File: src/rtl/rs_latch_nand_driver_if.sv
// rs_latch_nand_driver_if: request handshake, latch drive/readback and error status bundle
interface rs_latch_nand_driver_if;
    logic req_valid;
    logic req_val;
    logic req_ready;
    logic s_n;
    logic r_n;
    logic q_fb;
    logic qn_fb;
    logic done;
    logic err;
    logic err_sticky;
    logic clr_err;
    modport master (
        output req_valid, req_val, q_fb, qn_fb, clr_err,
        input  req_ready, s_n, r_n, done, err, err_sticky
    );
    modport slave (
        input  req_valid, req_val, q_fb, qn_fb, clr_err,
        output req_ready, s_n, r_n, done, err, err_sticky
    );
endinterface

File: src/rtl/rs_latch_nand_driver.sv
// rs_latch_nand_driver: pulses an active-low NAND RS latch for one-bit writes and verifies the readback
module rs_latch_nand_driver #(
    parameter int PULSE_LEN = 2,
    parameter int SETTLE    = 1
) (
    input logic clk,
    input logic rst_n,
    rs_latch_nand_driver_if.slave bus
);
    typedef enum logic [1:0] {IDLE, PULSE, SETL, CHECK} state_t;
    state_t state, state_nx;
    logic [7:0] cnt, cnt_nx;
    logic val, val_nx, err_nx;
    always_comb begin
        state_nx = state;
        cnt_nx   = cnt;
        val_nx   = val;
        case (state)
            IDLE:
                if (bus.req_valid && bus.req_ready) begin
                    state_nx = PULSE;
                    cnt_nx   = 8'(PULSE_LEN - 1);
                    val_nx   = bus.req_val;
                end
            PULSE:
                if (cnt == 8'd0) begin
                    state_nx = SETL;
                    cnt_nx   = 8'(SETTLE - 1);
                end else cnt_nx = cnt - 8'd1;
            SETL:
                if (cnt == 8'd0) state_nx = CHECK;
                else cnt_nx = cnt - 8'd1;
            default: state_nx = IDLE;
        endcase
        err_nx = (state == CHECK) && ((bus.q_fb != val) || (bus.qn_fb != !val));
    end
    // Drives are decoded from the next state so s_n/r_n are clean registers and never both low.
    always_ff @(posedge clk or negedge rst_n) begin
        if (!rst_n) begin
            state          <= IDLE;
            cnt            <= '0;
            val            <= 1'b0;
            bus.s_n        <= 1'b1;
            bus.r_n        <= 1'b1;
            bus.req_ready  <= 1'b0;
            bus.done       <= 1'b0;
            bus.err        <= 1'b0;
            bus.err_sticky <= 1'b0;
        end else begin
            state          <= state_nx;
            cnt            <= cnt_nx;
            val            <= val_nx;
            bus.s_n        <= !(state_nx == PULSE && val_nx);
            bus.r_n        <= !(state_nx == PULSE && !val_nx);
            bus.req_ready  <= state_nx == IDLE;
            bus.done       <= state == CHECK;
            bus.err        <= err_nx;
            bus.err_sticky <= err_nx | (bus.err_sticky & ~bus.clr_err);
        end
    end
endmodule

File: src/flat_wrapper.sv
// flat-port wrapper written by rule: the top's interface ports become plain ports
module rs_latch_nand_driver_flat 
#(
    parameter int PULSE_LEN = 2,
    parameter int SETTLE    = 1
)
  (clk, rst_n, bus_req_valid, bus_req_val, bus_q_fb, bus_qn_fb, bus_clr_err, bus_req_ready, bus_s_n, bus_r_n, bus_done, bus_err, bus_err_sticky);
  rs_latch_nand_driver_if bus_i ();
  input logic clk;
  input logic rst_n;
  input wire logic [$bits(bus_i.req_valid)-1:0] bus_req_valid;
  input wire logic [$bits(bus_i.req_val)-1:0] bus_req_val;
  input wire logic [$bits(bus_i.q_fb)-1:0] bus_q_fb;
  input wire logic [$bits(bus_i.qn_fb)-1:0] bus_qn_fb;
  input wire logic [$bits(bus_i.clr_err)-1:0] bus_clr_err;
  output wire logic [$bits(bus_i.req_ready)-1:0] bus_req_ready;
  output wire logic [$bits(bus_i.s_n)-1:0] bus_s_n;
  output wire logic [$bits(bus_i.r_n)-1:0] bus_r_n;
  output wire logic [$bits(bus_i.done)-1:0] bus_done;
  output wire logic [$bits(bus_i.err)-1:0] bus_err;
  output wire logic [$bits(bus_i.err_sticky)-1:0] bus_err_sticky;
  assign bus_i.req_valid = bus_req_valid;
  assign bus_i.req_val = bus_req_val;
  assign bus_i.q_fb = bus_q_fb;
  assign bus_i.qn_fb = bus_qn_fb;
  assign bus_i.clr_err = bus_clr_err;
  assign bus_req_ready = bus_i.req_ready;
  assign bus_s_n = bus_i.s_n;
  assign bus_r_n = bus_i.r_n;
  assign bus_done = bus_i.done;
  assign bus_err = bus_i.err;
  assign bus_err_sticky = bus_i.err_sticky;
  rs_latch_nand_driver #(.PULSE_LEN(PULSE_LEN), .SETTLE(SETTLE)) u_core (.clk(clk), .rst_n(rst_n), .bus(bus_i));
endmodule
File: config.mk
export PLATFORM = asap7
export DESIGN_NAME = rs_latch_nand_driver_flat
export DESIGN_NICKNAME = d
export VERILOG_FILES = /design/src/rtl/rs_latch_nand_driver_if.sv /design/src/rtl/rs_latch_nand_driver.sv /design/src/flat_wrapper.sv
export SDC_FILE = /design/constraint.sdc
export NUM_CORES = 1
export LEC_CHECK = 0
export ABC_AREA = 1
export BUFFER_PORTS_ARGS = -buffer_cell BUFx2_ASAP7_75t_R
export CELL_PAD_IN_SITES_DETAIL_PLACEMENT = 1
export CELL_PAD_IN_SITES_GLOBAL_PLACEMENT = 1
export CORE_MARGIN = 1.2
export CORE_UTILIZATION = 45
export CORNER = TC
export CTS_CLUSTER_SIZE = 24
export DETAILED_ROUTE_END_ITERATION = 7
export PLACE_DENSITY_LB_ADDON = 0.1
export SKIP_CTS_REPAIR_TIMING = 1
export SLEW_MARGIN = 20
export SYNTH_ARGS = -nofsm -noshare
export SYNTH_HDL_FRONTEND = slang
export SYNTH_SLANG_ARGS = --single-unit
File: constraint.sdc
# times in ps, capacitances in fF
create_clock -name clk -period 280 [get_ports clk]
set_input_delay 14 -clock clk [delete_from_list [all_inputs] [get_ports clk]]
set_output_delay 14 -clock clk [all_outputs]
set_load 5 [all_outputs]
File: asap7_excerpts/config.mk
# Some lines of asap7/config.mk
# The design's config.mk overrides what is set with ?=.
export DONT_USE_CELLS          = *x1p*_ASAP7* *xp*_ASAP7*
export DONT_USE_CELLS          += SDF* ICG*
export IO_PLACER_H             ?= M4
export IO_PLACER_V             ?= M5
export MIN_ROUTING_LAYER       ?= M2
export MIN_CLK_ROUTING_LAYER   ?= M4
export MAX_ROUTING_LAYER       ?= M7
File: asap7_excerpts/tech.lef
# Some lines of asap7/lef/asap7_tech_1x_201209.lef
LAYER M1
  TYPE ROUTING ;
  DIRECTION VERTICAL ;
  PITCH 0.036 ;
  WIDTH 0.018 ;
END M1
LAYER M2
  TYPE ROUTING ;
  DIRECTION HORIZONTAL ;
  WIDTH 0.018 ;
  PITCH 0.045 0.036 ;
END M2
LAYER M3
  TYPE ROUTING ;
  DIRECTION VERTICAL ;
  PITCH 0.036 ;
  WIDTH 0.018 ;
END M3
LAYER M4
  TYPE ROUTING ;
  DIRECTION HORIZONTAL ;
  PITCH 0.048 ;
  WIDTH 0.024 ;
END M4
LAYER M5
  TYPE ROUTING ;
  DIRECTION VERTICAL ;
  PITCH 0.048 ;
  WIDTH 0.024 ;
END M5
LAYER M6
  TYPE ROUTING ;
  DIRECTION HORIZONTAL ;
  PITCH 0.064 ;
  WIDTH 0.032 ;
END M6
LAYER M7
  TYPE ROUTING ;
  DIRECTION VERTICAL ;
  PITCH 0.064 ;
  WIDTH 0.032 ;
  TYPE ROUTING ;
  DIRECTION VERTICAL ;
END M7
# Some lines of asap7/lef/asap7sc7p5t_28_R_1x_220121a.lef
SITE asap7sc7p5t
  CLASS CORE ;
  SIZE 0.054 BY 0.270 ;
END asap7sc7p5t
File: asap7_excerpts/setRC.tcl
# Some lines of asap7/setRC.tcl
# kohm/um and fF/um, for estimates until the routed wires are extracted.
set_layer_rc -layer M2 -resistance 4.62311E-02 -capacitance 1.84542E-01
set_layer_rc -layer M3 -resistance 3.63251E-02 -capacitance 1.53955E-01
set_layer_rc -layer M4 -resistance 2.03083E-02 -capacitance 1.89434E-01
set_layer_rc -layer M5 -resistance 1.93005E-02 -capacitance 1.71593E-01
set_layer_rc -layer M6 -resistance 1.18619E-02 -capacitance 1.76146E-01
set_layer_rc -layer M7 -resistance 1.25311E-02 -capacitance 1.47030E-01
set_wire_rc -signal -resistance 3.23151E-02 -capacitance 1.73323E-01
set_wire_rc -clock -resistance 5.13971E-02 -capacitance 1.44549E-01
File: asap7_excerpts/cells.lib
/* Excerpt of the cell library that the flow read, with its values unchanged. Cells: for some kinds
   of gate, the type with the most instances after synthesis of run 1. Some cells of the worst setup
   path after synthesis of run 1 are included. Some of that path's arcs have their delay table, with
   only the index points near the path's slews and loads. Further tables are examples, with their
   first few index points only. Units and nominal conditions, the same in each file, are given once.
   Other cells, attributes and tables are omitted. */
/* asap7/lib/NLDM/asap7sc7p5t_AO_RVT_TT_nldm_211120.lib.gz */
library (asap7sc7p5t_AO_RVT_TT_nldm_211120) {
  delay_model : table_lookup;
  capacitive_load_unit (1,ff);
  leakage_power_unit : "1pW";
  time_unit : "1ps";
  voltage_unit : "1V";
  nom_temperature : 25;
  nom_voltage : 0.7;
  operating_conditions (PVT_0P7V_25C) {
    process : 1;
    temperature : 25;
    voltage : 0.7;
  }
  lu_table_template (delay_template_7x7_x1) {
    variable_1 : input_net_transition;
    variable_2 : total_output_net_capacitance;
  }
  cell (AOI21x1_ASAP7_75t_R) {
    area : 0.11664;
    pin (Y) {
      direction : output;
      function : "(!A1 * !B) + (!A2 * !B)";
      max_capacitance : 23.04;
      timing () {
        related_pin : "A2";
        timing_sense : negative_unate;
        timing_type : combinational;
        cell_rise (delay_template_7x7_x1) {
          index_1 ("10, 20, 40");
          index_2 ("0.36, 0.72");
          values ( \
            "10.205, 11.6247", \
            "12.4691, 14.1163", \
            "15.6743, 17.6764" \
          );
        }
      }
    }
    pin (A1) {
      direction : input;
      capacitance : 1.11252;
    }
    pin (A2) {
      direction : input;
      capacitance : 0.963289;
    }
    pin (B) {
      direction : input;
      capacitance : 1.13437;
    }
  }
}
/* asap7/lib/NLDM/asap7sc7p5t_INVBUF_RVT_TT_nldm_220122.lib.gz */
library (asap7sc7p5t_INVBUF_RVT_TT_nldm_211120) {
  lu_table_template (delay_template_7x7_x1) {
    variable_1 : input_net_transition;
    variable_2 : total_output_net_capacitance;
  }
  cell (BUFx12f_ASAP7_75t_R) {
    area : 0.26244;
    pin (Y) {
      direction : output;
      function : "A";
      max_capacitance : 368.64;
      timing () {
        related_pin : "A";
        timing_sense : positive_unate;
        timing_type : combinational;
        cell_rise (delay_template_7x7_x1) {
          index_1 ("10, 20, 40");
          index_2 ("11.52, 23.04");
          values ( \
            "19.547, 24.0485", \
            "22.7676, 27.2723", \
            "27.7024, 32.2982" \
          );
        }
      }
    }
    pin (A) {
      direction : input;
      capacitance : 2.34288;
    }
  }
  cell (INVx1_ASAP7_75t_R) {
    area : 0.04374;
    leakage_power () {
      value : 51.1588;
    }
    pin (Y) {
      direction : output;
      function : "!A";
      max_capacitance : 46.08;
      timing () {
        related_pin : "A";
        timing_sense : negative_unate;
        timing_type : combinational;
        cell_fall (delay_template_7x7_x1) {
          index_1 ("10, 20, 40");
          index_2 ("0.72, 1.44");
          values ( \
            "7.71302, 10.1596", \
            "10.1061, 13.3743", \
            "13.269, 17.8226" \
          );
        }
      }
    }
    pin (A) {
      direction : input;
      capacitance : 0.619928;
    }
  }
  cell (INVx2_ASAP7_75t_R) {
    area : 0.05832;
    pin (Y) {
      direction : output;
      function : "!A";
      max_capacitance : 92.16;
      timing () {
        related_pin : "A";
        timing_sense : negative_unate;
        timing_type : combinational;
        cell_fall (delay_template_7x7_x1) {
          index_1 ("40, 80");
          index_2 ("1.44, 2.88, 5.76");
          values ( \
            "12.5998, 17.2747, 24.2315", \
            "16.4394, 22.9061, 32.6405" \
          );
        }
      }
    }
    pin (A) {
      direction : input;
      capacitance : 1.19281;
    }
  }
}
/* asap7/lib/NLDM/asap7sc7p5t_OA_RVT_TT_nldm_211120.lib.gz */
library (asap7sc7p5t_OA_RVT_TT_nldm_211120) {
  lu_table_template (delay_template_7x7_x1) {
    variable_1 : input_net_transition;
    variable_2 : total_output_net_capacitance;
  }
  power_lut_template (power_template_7x7_x1) {
    variable_1 : input_transition_time;
    variable_2 : total_output_net_capacitance;
  }
  cell (OAI21x1_ASAP7_75t_R) {
    area : 0.11664;
    leakage_power () {
      value : 140.085;
    }
    pin (Y) {
      direction : output;
      function : "(!A1 * !A2) + (!B)";
      max_capacitance : 46.08;
      timing () {
        related_pin : "A1";
        timing_sense : negative_unate;
        timing_type : combinational;
        cell_rise (delay_template_7x7_x1) {
          index_1 ("10, 20");
          index_2 ("2.88, 5.76, 11.52");
          values ( \
            "20.4185, 31.5702, 53.9106", \
            "23.7343, 34.8714, 57.1136" \
          );
        }
      }
      internal_power () {
        related_pin : "B";
        when : "(!A1 * A2)";
        rise_power (power_template_7x7_x1) {
          index_1 ("5, 10, 20");
          index_2 ("0.72, 1.44, 2.88");
          values ( \
            "0.340016, 0.343668, 0.349536", \
            "0.330112, 0.336726, 0.33913", \
            "0.325808, 0.327741, 0.335366" \
          );
        }
      }
    }
    pin (A1) {
      direction : input;
      capacitance : 1.1124;
    }
    pin (A2) {
      direction : input;
      capacitance : 0.952497;
    }
    pin (B) {
      direction : input;
      capacitance : 1.25069;
    }
  }
}
/* asap7/lib/NLDM/asap7sc7p5t_SEQ_RVT_TT_nldm_220123.lib */
library (asap7sc7p5t_SEQ_RVT_TT_nldm_220123) {
  lu_table_template (delay_template_7x7) {
    variable_1 : input_net_transition;
    variable_2 : total_output_net_capacitance;
  }
  power_lut_template (passive_power_template_7x1) {
    variable_1 : input_transition_time;
  }
  cell (DFFASRHQNx1_ASAP7_75t_R) {
    area : 0.37908;
    leakage_power () {
      value : 288.555;
    }
    pin (QN) {
      direction : output;
      function : "IQN";
      max_capacitance : 46.08;
      timing () {
        related_pin : "CLK";
        timing_sense : non_unate;
        timing_type : rising_edge;
        cell_rise (delay_template_7x7) {
          index_1 ("5, 10");
          index_2 ("1.44, 2.88, 5.76");
          values ( \
            "56.4726, 65.0016, 79.1087", \
            "58.1956, 66.7304, 80.8384" \
          );
        }
      }
    }
    pin (CLK) {
      direction : input;
      capacitance : 0.462899;
      internal_power () {
        when : "(!D * !RESETN * !SETN * !QN)";
        rise_power (passive_power_template_7x1) {
          index_1 ("5, 10, 20");
          values ( \
            "0.267014, 0.264108, 0.259228" \
          );
        }
      }
    }
    pin (D) {
      direction : input;
      capacitance : 0.561679;
    }
    pin (RESETN) {
      direction : input;
      capacitance : 0.73979;
    }
    pin (SETN) {
      direction : input;
      capacitance : 1.07945;
    }
    ff (IQN,IQNN) {
      clear : "!SETN";
      clocked_on : "CLK";
      next_state : "!D";
      preset : "!RESETN";
    }
  }
}
/* asap7/lib/NLDM/asap7sc7p5t_SIMPLE_RVT_TT_nldm_211120.lib.gz */
library (asap7sc7p5t_SIMPLE_RVT_TT_nldm_211120) {
  lu_table_template (delay_template_7x7_x1) {
    variable_1 : input_net_transition;
    variable_2 : total_output_net_capacitance;
  }
  cell (NOR2x2_ASAP7_75t_R) {
    area : 0.1458;
    pin (Y) {
      direction : output;
      function : "(!A * !B)";
      max_capacitance : 92.16;
      timing () {
        related_pin : "B";
        timing_sense : negative_unate;
        timing_type : combinational;
        cell_rise (delay_template_7x7_x1) {
          index_1 ("20, 40");
          index_2 ("5.76, 11.52");
          values ( \
            "21.7877, 33.1574", \
            "27.949, 39.6375" \
          );
        }
      }
    }
    pin (A) {
      direction : input;
      capacitance : 1.93079;
    }
    pin (B) {
      direction : input;
      capacitance : 2.05083;
    }
  }
}
* The excerpt's cells in the synthesized netlist of run 1 *
cells by type
  cell type                      number  area (µm²)
  INVx1                          20      0.875
  OAI21x1                        18      2.100
  DFFASRHQNx1                    17      6.444
  AOI21x1                        6       0.700
  NOR2x2                         4       0.583
  INVx2                          3       0.175
  BUFx12f                        1       0.262
  types not in the excerpt (13)  33      4.214
  total                          102     15.353

* Worst setup path after synthesis of run 1, arc by arc *
No wires, ideal clock.

launch
  path kind = register -> register
  clock arrival at the launching flip-flop = 0.0 ps

arcs
  cell type    arc        edges         input slew (ps)  load (fF)  cell delay (ps)
  DFFASRHQNx1  CLK -> QN  rise -> rise  0.0              5.71       77.1
  INVx2        A -> Y     rise -> fall  62.8             3.03       20.9
  NOR2x2       B -> Y     fall -> rise  23.6             7.96       27.3
  INVx2        A -> Y     rise -> fall  44.3             2.35       16.1
  OAI21x1      A1 -> Y    fall -> rise  17.7             3.33       24.7
  BUFx12f      A -> Y     rise -> rise  36.9             15.26      28.4
  INVx1        A -> Y     rise -> fall  17.7             0.96       10.6
  AOI21x1      A2 -> Y    fall -> rise  11.2             0.56       11.3

at the end point
  data arrival time = 216.4 ps
  data required time = 252.9 ps
  slack = 36.4 ps

==> Flow_metrics.wiki, run 1 <==
{| class="wikitable"
! Metric !! Value
|-
| Outcome || finished clean
|-
| Worst clock skew || around 3.3 ps
|-
| Detailed-route wire length per cell || around 1.2 µm
|-
| Level count of the clock H-tree || 1
|-
| Global routing usage on M3 || 0.0939
|-
| Launch instance of the worst register-to-register path || u_core.cnt[1]
|-
| CP startpoint kind || flip-flop
|-
| Category of the worst setup path capture point || flip-flop
|-
| Number of DRC violations after detailed-routing iteration 0 || 24
|-
| Proportion of layout cells with a drive suffix above 1 || 0.354
|-
| Antenna diode instance count || 0
|-
| Horizontal die dimension || around 8.2 µm
|-
| Accumulated negative setup slack || 0 ps
|-
| Largest driver fanout on the critical path || 8
|-
| Endpoint of the worst setup timing path || u_core.cnt[1]
|-
| Global-route wire length before repair || roughly 420 µm
|-
| Cell area after technology mapping || around 15 µm²
|-
| Time the worst path needs with I/O delays and setup || 256 ps
|-
| Placement Rows || 21
|-
| Final setup viols || 0
|-
| Cell types occupying the most area after synthesis || DFFASRHQNx1_ASAP7_75t_R (42%), OAI21x1_ASAP7_75t_R (14%), NAND2x2_ASAP7_75t_R (9.5%), INVx1_ASAP7_75t_R (5.7%), AOI21x1_ASAP7_75t_R (4.6%)
|-
| Crit path largest cell delay || about 79 ps
|-
| Crit path cell chain || NAND2x2 -> NOR2x2 -> NAND2x2 -> OAI21x1 -> BUFx6f -> OAI21x1
|-
| Worst R2R Setup Slack || 24 ps
|-
| Worst slew margin || 0.718
|-
| Number of library cell types mapped by synthesis || 20
|-
| Cell count after synthesis || 102
|-
| Residual overflow from global routing || 0
|-
| Combinational family with the most area after synthesis || simple AND/OR/NAND/NOR gates
|-
| CTS tree || built
|-
| Top cell type by total area after synthesis || DFFASRHQNx1_ASAP7_75t_R
|-
| Chip Height || 8.24 µm
|-
| Length in cells of the worst reg-to-reg path || 6
|-
| Library cell used as clock root buffer || BUFx2_ASAP7_75t_R
|-
| Die area || 67.9 µm²
|-
| Worst slack after detailed placement || about 22 ps
|-
| Pin count of the biggest net entering global routing || 18
|-
| Origin of the worst setup path || u_core.cnt[1]
|-
| Count of boundary I/O pins || 13
|-
| Terminus of the critical flop-to-flop path || u_core.cnt[1]
|-
| Hold WC Path Type || input port to flip-flop
|-
| Skew-Pair Late Insertion Delay || 45 ps
|-
| IR drop worst, VDD || 3.59 mV
|-
| Area fraction in and, or, nand and nor cells after synthesis || 0.252
|-
| Number of sinks on the clock net || 17
|-
| Reported leakage power || ~16 nW
|-
| Final #Nets || between 150 and 200
|-
| Total detailed-routing wirelength || approximately 230 µm
|-
| Max-cap violations || 0
|-
| Pwr dens || about 5500 nW/µm²
|-
| Flops & latches, synth || 17
|-
| Area share of the leading cell type in the synthesized netlist || 0.420
|-
| Critical path start-end classification || flip-flop to flip-flop
|-
| Final RePlAce weighted congestion || 0.462
|-
| Worst hold path depth || 4
|-
| Max frequency || a little under 4 GHz
|-
| Grt peak-use layer || M2
|-
| M4 usage in global routing || 0.0140
|-
| Unrepaired setup endpoints after global routing || false
|-
| Number of buffer cells added on primary ports || 12
|-
| Final worst setup slack || roughly 24 ps
|-
| Half-perimeter wire length of the detailed placement result || between 150 and 200 µm
|-
| Final Max Slew Viols || 0
|-
| Slowest cell on crit path || DFFASRHQNx1_ASAP7_75t_R
|-
| Worst slew pin tran || 90.3 ps
|-
| Data arrival, critical path || 287 ps
|-
| Sequential cell area fraction in the yosys report || 0.420
|-
| Clock buffers created by TritonCTS || 3
|-
| Final Cycle Share || 0.915
|-
| Global routing usage on M2 || 0.105
|-
| Final Hold Violating Endpoints || 0
|-
| Area added between synthesis and finish || 25.4%
|-
| Adder-cell share of the synthesized area || 0
|-
| Vias per std cell || around 5
|-
| Global-route total usage across every layer || 0.0483
|-
| Worst-case clock buffer depth || 2
|-
| Core occupancy in the finished layout || 0.587
|-
| Crit path required time || 311 ps
|-
| Placeable core region || between 30 and 40 µm²
|-
| Starting density of the core || 0.469
|-
| Number of remaining DRC errors || 0
|-
| Xor and xnor fraction of the mapped netlist area || 0.0522
|-
| CTS clk-pin slew, worst paths || 31 ps
|-
| Number of iterations in the first detailed-routing pass || 2
|-
| Detailed-route via count || just over 900
|-
| Count of yosys warnings during synthesis || 1
|-
| Number of global-route vias before repair || between 900 and 1k
|-
| Fraction of the mapped netlist area in compound gates || 0.188
|-
| Routed Antenna Nets || 0
|-
| Post-Syn Area per Cell || approximately 0.15 µm²
|}
## synthesized netlist by cell type
library cell             number
INVx1_ASAP7_75t_R            20
AND3x1_ASAP7_75t_R            1
NAND2x2_ASAP7_75t_R          10
INVx2_ASAP7_75t_R             3
NOR2x1_ASAP7_75t_R            3
AOI21x1_ASAP7_75t_R           6
XOR2x2_ASAP7_75t_R            3
XNOR2x2_ASAP7_75t_R           2
OR2x2_ASAP7_75t_R             1
OR3x1_ASAP7_75t_R             1
TIEHIx1_ASAP7_75t_R           1
BUFx12f_ASAP7_75t_R           1
OAI21x1_ASAP7_75t_R          18
AO21x1_ASAP7_75t_R            1
NAND2x1_ASAP7_75t_R           6
NOR3x1_ASAP7_75t_R            1
NAND3x2_ASAP7_75t_R           1
NOR2x2_ASAP7_75t_R            4
NAND3x1_ASAP7_75t_R           2
DFFASRHQNx1_ASAP7_75t_R      17
## metrics by stage
step | std cells | total power, mW | cell area, µm² | hold slack, ps
floorplan | 118 | 0.0542 | 16.1 | -12.7
global placement | 176 | 0.0573 | 18.4 | 27.2
detailed placement | 176 | 0.0574 | 18.4 | 27.0
CTS | 180 | 0.106 | 18.8 | -28.9
global route | 186 | 0.111 | 19.2 | 0.229
finish | 186 | 0.106 | 19.2 | 2.01
## registers in the layout (all words and copies together) (netlist names)
name                   count
u_core.bus.s_n             1
u_core.bus.done            1
u_core.bus.err             1
u_core.val                 1
u_core.cnt                 8
u_core.bus.req_ready       1
u_core.bus.r_n             1
u_core.bus.err_sticky      1
u_core.state               2
## worst max-delay path, delay by kind of cell (launching register included)
kind | cells | cell delay [ps]
and+or+nand+nor | 3 | 86
DFF | 1 | 79
AOI/OAI and AO/OA | 2 | 40
buffers and inverters | 1 | 34
## power breakdown
part           leakage (nW)  internal, mW  switching (mW)
clock network         0.512        0.0260          0.0234
registers              3.00        0.0503               0
logic                  12.8       0.00239         0.00433
total                  16.3        0.0787          0.0277
## metal layers
metal	up-vias	wire length [µm]
M1	377	-
M2	513	90
M3	28	114
M4	12	11
M5	0	13
M6	0	0
M7	-	0
## area by class of cell
type,count,area [µm²]
clock buffers,4,0.423
fillers,246,13.5
inverters,23,1.05
multi-input cells,60,7.55
flip-flops and latches,17,6.44
well taps,42,1.22
tie cells,17,0.744
repair buffers,23,1.81
## cell families (layout without fill, tap and decap cells)
family,after synthesis,in the layout
simple gates,30,30
flops,17,17
buf+inv,24,50
xor+xnor,5,5
other cells,1,17
compound gates,25,25
## how the worst min path moves through the flow
| stage | from | endpoint | slack [ps] |
|---|---|---|---|
| after floorplan | rst_n | u_core.bus.r_n | -13 |
| after global placement | rst_n | u_core.cnt[7] | 27 |
| after global routing | bus_q_fb | u_core.bus.err | 0.2 |
| after CTS | rst_n | u_core.cnt[4] | -29 |
| final | bus_q_fb | u_core.bus.err | 2 |
| after detailed placement | rst_n | u_core.cnt[4] | 27 |
## cell usage in the layout (no fill, tap or decap), types with 4 or more instances in the layout
master,instances
NAND2x1_ASAP7_75t_R,6
OAI21x1_ASAP7_75t_R,18
NOR2x2_ASAP7_75t_R,4
DFFASRHQNx1_ASAP7_75t_R,17
AOI21x1_ASAP7_75t_R,6
INVx1_ASAP7_75t_R,20
TIEHIx1_ASAP7_75t_R,17
NAND2x2_ASAP7_75t_R,10
BUFx3_ASAP7_75t_R,4
BUFx2_ASAP7_75t_R,21
No activity file was read; power rests on OpenSTA's default activity.
==> run 2, diff against run 1 <==
--- a/config.mk
+++ b/config.mk
@@ -9,7 +9,7 @@
 export BUFFER_PORTS_ARGS = -buffer_cell BUFx2_ASAP7_75t_R
 export CELL_PAD_IN_SITES_DETAIL_PLACEMENT = 1
 export CELL_PAD_IN_SITES_GLOBAL_PLACEMENT = 1
-export CORE_MARGIN = 1.2
+export CORE_MARGIN = 3
 export CORE_UTILIZATION = 45
 export CORNER = TC
 export CTS_CLUSTER_SIZE = 24
==> run 2 against run 1 <==
Net effect:
- sequential power is essentially flat
- fmax is 0.35% higher
- final area fell by 3.2%
- largest cell class unchanged
==> Flow_metrics.wiki, run 2 (same netlist as run 1, synthesis figures left out) <==
{| class="wikitable"
! Metric !! Value
|-
| Worst hold slack across all endpoints || 3.04 ps
|-
| Detailed-route via count || a little under 900
|-
| Unrepaired setup endpoints after global routing || false
|-
| Half-perimeter wire length of the detailed placement result || 212 µm
|-
| Total power || 0.0923 mW
|-
| Core occupancy in the finished layout || 0.597
|-
| Final Max Slew Viols || 0
|-
| Pwr dens || 4950 nW/µm²
|-
| Starting density of the core || 0.492
|-
| Proportion of layout cells with a drive suffix above 1 || 0.331
|-
| Reported leakage power || around 15 nW
|-
| Number of buffer cells added on primary ports || 12
|-
| Global-route total usage across every layer || 0.0227
|-
| Largest driver fanout on the critical path || 11
|-
| Wl on M2 || roughly 99 µm
|-
| Worst-case clock buffer depth || 2
|-
| Hold WC Path Type || input port to flip-flop
|-
| Instance area at placement || 18.0 µm²
|-
| Most frequent cells in the layout || BUFx2_ASAP7_75t_R (21), INVx1_ASAP7_75t_R (20), OAI21x1_ASAP7_75t_R (18)
|-
| Outcome || finished clean
|-
| Final non-filler cell total || 179
|-
| Largest registers || u_core.cnt: 8 flops, u_core.state: 2 flops
|-
| Level count of the clock H-tree || 1
|-
| Vias per std cell || about 4.8
|-
| Library cell used as clock root buffer || BUFx2_ASAP7_75t_R
|-
| Final #Nets || about 150
|-
| Pin count of the biggest net entering global routing || 18
|-
| Global-route wire length before repair || 408 µm
|-
| Detailed-route wire length per cell || ~1.4 µm
|-
| Number of sinks on the clock net || 17
|-
| CP top delay family || simple AND/OR/NAND/NOR gates
|-
| Residual overflow from global routing || 0
|-
| CTS clk-pin slew, worst paths || between 20 and 30 ps
|-
| Slowest cell on crit path || DFFASRHQNx1_ASAP7_75t_R
|-
| Final Hold Violating Endpoints || 0
|-
| Category of the worst setup path capture point || flip-flop
|-
| Final setup viols || 0
|-
| Time the worst path needs with I/O delays and setup || about 260 ps
|-
| Skew-Pair Late Insertion Delay || approximately 44 ps
|-
| Total length of routed M3 wires || roughly 130 µm
|-
| Total detailed-routing wirelength || 251 µm
|-
| Die area || approximately 140 µm²
|-
| Number of iterations in the first detailed-routing pass || 2
|-
| Worst slack after detailed placement || about 23 ps
|-
| Number of global-route vias before repair || around 900
|-
| Count of boundary I/O pins || 13
|-
| Placement Rows || 20
|-
| CP startpoint kind || flip-flop
|-
| Clock buffers created by TritonCTS || 3
|-
| Chip Height || around 12 µm
|-
| Critical path start-end classification || flip-flop to flip-flop
|-
| Final worst setup slack || about 25 ps
|-
| Number of DRC violations after detailed-routing iteration 0 || 7
|-
| Worst slew pin tran || roughly 86 ps
|-
| CTS tree || built
|-
| Horizontal die dimension || approximately 12 µm
|-
| Max frequency || 3.92 GHz
|-
| Final RePlAce weighted congestion || approximately 0.47
|-
| Worst clock skew || ~3.8 ps
|-
| Accumulated negative setup slack || 0 ps
|-
| Number of flip-flops in the largest register || 8
|-
| Number of placed instances, taps included || 170
|-
| M4 Wirelength || about 12 µm
|-
| Number of remaining DRC errors || 0
|-
| Antenna diode instance count || 0
|-
| Final Cycle Share || 0.912
|-
| Crit path required time || about 300 ps
|-
| Routed Antenna Nets || 0
|-
| Summed area of non-filler cells in the final layout || roughly 19 µm²
|-
| Largest register by flop count || u_core.cnt
|-
| Placeable core region || between 30 and 40 µm²
|-
| Max-cap violations || 0
|-
| Worst slew margin || 0.732
|-
| Crit path largest cell delay || around 85 ps
|-
| Area added between synthesis and finish || 21.4%
|-
| Most common cell after layout, fill and taps aside || BUFx2_ASAP7_75t_R
|-
| Crit path cell chain || NAND2x2 -> NOR2x2 -> NAND2x2 -> OAI21x1 -> BUFx6f -> OAI21x1
|-
| Combined buffer and inverter count along the critical path || 1
|-
| Data arrival, critical path || ~280 ps
|-
| IR drop worst, VDD || between 2 and 3 mV
|}
-- run 2: changes by cell type in the layout (fill, tap and decap cells not counted) --
cell | previous run | this run
BUFx3_ASAP7_75t_R | 4 | 0
BUFx10_ASAP7_75t_R | 1 | 0
-- run 2: power by group --
part,switching (mW),internal (mW),leakage (nW)
Combinational,0.00426,0.00221,12.0
Clock,0.0209,0.0146,0.273
Sequential,0,0.0504,3.00
-- run 2: final timing paths --
check,from,end,slack (ps),depth (start not counted)
setup / recovery,u_core.cnt[0],u_core.cnt[2],25,6
hold / removal,bus_req_valid,u_core.bus.req_ready,3,4
setup reg to reg,u_core.cnt[0],u_core.cnt[2],25,6
hold reg to reg,u_core.cnt[7],u_core.cnt[7],57,1
max in group asynchronous,rst_n,u_core.bus.r_n,229,3
min in group asynchronous,rst_n,u_core.bus.err_sticky,4,3
-- run 2: worst register-to-register path: stages, from the launching register on --
cell,delay [ps]
DFFASRHQNx1_ASAP7_75t_R,85
NAND2x2_ASAP7_75t_R,36
NOR2x2_ASAP7_75t_R,30
NAND2x2_ASAP7_75t_R,22
OAI21x1_ASAP7_75t_R,13
BUFx6f_ASAP7_75t_R,26
OAI21x1_ASAP7_75t_R,25
-- run 2: layout make-up --
type,count,area [µm²]
Tap cell,40,1.17
Timing Repair Buffer,18,1.39
Tie cell,17,0.744
Multi-Input combinational cell,60,7.55
Sequential cell,17,6.44
Inverter,23,1.05
Fill cell,227,12.6
Clock buffer,4,0.292
-- run 2: per-layer routing --
metal  global-route usage  part of all wire
M2                 0.0455              0.39
M5                 0.0117             0.040
M4                0.00808             0.048
M6                      0                 0
M7                      0                 0
M3                 0.0456              0.51
==> run 3, diff against run 2 <==
--- a/config.mk
+++ b/config.mk
@@ -9,7 +9,6 @@
 export BUFFER_PORTS_ARGS = -buffer_cell BUFx2_ASAP7_75t_R
 export CELL_PAD_IN_SITES_DETAIL_PLACEMENT = 1
 export CELL_PAD_IN_SITES_GLOBAL_PLACEMENT = 1
-export CORE_MARGIN = 3
 export CORE_UTILIZATION = 45
 export CORNER = TC
 export CTS_CLUSTER_SIZE = 24
==> constraint.sdc (replaced) <==
# times in ps, capacitances in fF
create_clock -name clk -period 280 [get_ports clk]
set_input_delay 14 -clock clk [delete_from_list [all_inputs] [get_ports clk]]
set_output_delay 14 -clock clk [all_outputs]
set_load 2 [all_outputs]
==> run 3 against run 2 <==
Net effect:
- critical path depth unchanged
- worst setup slack worse by 1.2 ps
- via count grew 9.0%
- largest power group unchanged
- highest routed layer unchanged
- sequential cell count stayed put
- final area up 3.4%
- cell count is 5.0% higher
- count of clock-buffer cells in the layout down 1
==> Flow_metrics.wiki, run 3 (same netlist as run 1, synthesis figures left out) <==
{| class="wikitable"
! Metric !! Value
|-
| Final Cycle Share || 0.917
|-
| Number of DRC violations after detailed-routing iteration 0 || 23
|-
| Worst slew pin tran || 89.7 ps
|-
| Residual overflow from global routing || 0
|-
| Crit path largest cell delay || 87 ps
|-
| Global-route wire length before repair || ~400 µm
|-
| Routed Antenna Nets || 0
|-
| Library cell used as clock root buffer || BUFx2_ASAP7_75t_R
|-
| Die area || roughly 60 µm²
|-
| Largest register by flop count || u_core.cnt
|-
| Accumulated negative setup slack || 0 ps
|-
| Proportion of layout cells with a drive suffix above 1 || 0.363
|-
| Total detailed-routing wirelength || ~240 µm
|-
| Worst slew margin || 0.720
|-
| Number of sinks on the clock net || 17
|-
| Reported leakage power || ~16 nW
|-
| Number of buffer cells added on primary ports || 12
|-
| Slowest cell on crit path || DFFASRHQNx1_ASAP7_75t_R
|-
| Max-cap violations || 0
|-
| Total length of routed M3 wires || around 130 µm
|-
| Horizontal die dimension || between 7 and 8 µm
|-
| Number of remaining DRC errors || 0
|-
| Crit path required time || just over 300 ps
|-
| Data arrival, critical path || 285 ps
|-
| Critical path start-end classification || flip-flop to flip-flop
|-
| Largest driver fanout on the critical path || 8
|-
| Most frequent cells in the layout || BUFx2_ASAP7_75t_R (23), INVx1_ASAP7_75t_R (20), OAI21x1_ASAP7_75t_R (18)
|-
| Clock buffers created by TritonCTS || 3
|-
| Share of total power in sequential cells || 0.527
|-
| Largest registers || u_core.cnt: 8 flops, u_core.state: 2 flops
|-
| Global-route total usage across every layer || 0.0534
|-
| Wl on M2 || 86 µm
|-
| Chip Height || approximately 8 µm
|-
| Crit path cell chain || NAND2x2 -> NOR2x2 -> NAND2x2 -> OAI21x1 -> BUFx6f -> OAI21x1
|-
| Placement Rows || 21
|-
| Final RePlAce weighted congestion || between 0.4 and 0.5
|-
| Final Max Slew Viols || 0
|-
| Unrepaired setup endpoints after global routing || false
|-
| Fraction of power consumed by the clock network || 0.400
|-
| Number of global-route vias before repair || 993
|-
| Count of boundary I/O pins || 13
|-
| Worst clock skew || between 4 and 5 ps
|-
| Final Hold Violating Endpoints || 0
|-
| Antenna diode instance count || 0
|-
| Switching Power || approximately 0.030 mW
|-
| Number of iterations in the first detailed-routing pass || 3
|-
| Level count of the clock H-tree || 1
|-
| Worst hold slack across all endpoints || around 0.32 ps
|-
| Uppermost layer routed || M5
|-
| Pin count of the biggest net entering global routing || 18
|-
| Pwr dens || just under 5000 nW/µm²
|-
| Detailed-route via count || about 940
|-
| CP top delay family || flip-flops
|-
| Placeable core region || about 33 µm²
|-
| Starting density of the core || 0.469
|-
| Final setup viols || 0
|-
| Most common cell after layout, fill and taps aside || BUFx2_ASAP7_75t_R
|-
| Part of the power in combinational logic || 0.073
|-
| Filler cell count || between 200 and 250
|-
| Vias per std cell || around 5.0
|-
| IR drop worst, VDD || 2.82 mV
|-
| Final #Nets || 154
|-
| Worst-case clock buffer depth || 2
|-
| Hold WC Path Type || input port to asynchronous set/reset pin
|-
| Worst R2R Setup Slack || between 20 and 25 ps
|-
| CTS clk-pin slew, worst paths || 35 ps
|-
| Switching part of the total power || 0.312
|-
| Skew-Pair Late Insertion Delay || 47 ps
|-
| Half-perimeter wire length of the detailed placement result || about 190 µm
|-
| M4 Wirelength || 9 µm
|-
| CP startpoint kind || flip-flop
|-
| Category of the worst setup path capture point || flip-flop
|-
| Time the worst path needs with I/O delays and setup || between 200 and 300 ps
|-
| Detailed-route wire length per cell || around 1.3 µm
|-
| Outcome || finished clean
|-
| Number of flip-flops in the largest register || 8
|-
| Max frequency || 3.90 GHz
|-
| CTS tree || built
|-
| Area added between synthesis and finish || 25.5%
|-
| Internal power summed over all cells || about 0.066 mW
|-
| Combined buffer and inverter count along the critical path || 1
|}
run 3: changes by cell type in the layout (fill, tap and decap cells not counted):
cell and change:
BUFx3_ASAP7_75t_R +4, INVx4_ASAP7_75t_R +1, BUFx2_ASAP7_75t_R +2
run 3: layout make-up:
class,count,area (µm²),area share
flip-flops and latches,17,6.44,0.334
repair buffers,25,1.95,0.101
multi-input cells,60,7.55,0.392
inverters,23,1.05,0.0545
clock buffers,3,0.219,0.0113
clock inverters,1,0.0875,0.00454
well taps,42,1.22,0.0635
tie cells,17,0.744,0.0386
run 3: final timing paths:
check	from	endpoint	depth (start not counted)
min in group clk	bus_req_val	u_core.bus.s_n	5
setup reg to reg	u_core.cnt[5]	u_core.cnt[1]	6
hold / removal	rst_n	u_core.cnt[6]	3
max in group asynchronous	rst_n	u_core.bus.s_n	3
hold reg to reg	u_core.cnt[7]	u_core.cnt[7]	1
setup / recovery	u_core.cnt[5]	u_core.cnt[1]	6
run 3: worst reg2reg max path, stage delays in order (launching register included):
cell	delay, ps
DFFASRHQNx1_ASAP7_75t_R	87
NAND2x2_ASAP7_75t_R	32
NOR2x2_ASAP7_75t_R	26
NAND2x2_ASAP7_75t_R	18
OAI21x1_ASAP7_75t_R	25
BUFx6f_ASAP7_75t_R	34
OAI21x1_ASAP7_75t_R	18
run 3: power groups by stage:
stage / combinational (mW) / sequential, mW / clock [mW]
finish: 0.00697 / 0.0503 / 0.0382
global placement: 0.00521 / 0.0521 / 0
floorplan: 0.00205 / 0.0521 / 0
global route: 0.00751 / 0.0502 / 0.0405
detailed placement: 0.00522 / 0.0521 / 0
CTS: 0.00524 / 0.0503 / 0.0393
run 3: per-stage QoR:
stage	power (mW)	instances	util	instance area (µm²)	worst slack (ps)
2_1_floorplan	0.0542	118	-	16.1	36.4
3_3_place_gp	0.0573	176	0.561	18.4	26.8
3_5_place_dp	0.0574	176	0.561	18.4	21.6
4_1_cts	0.0948	180	0.571	18.7	22.1
5_1_grt	0.0983	188	0.588	19.3	12.8
6_report	0.0955	188	0.588	19.3	23.4
run 3: per-layer routing:
metal	up-vias	track usage
M1	381	-
M6	0	0
M4	14	0.0139
M2	518	0.100
M3	30	0.119
M7	-	0
M5	0	0.0281
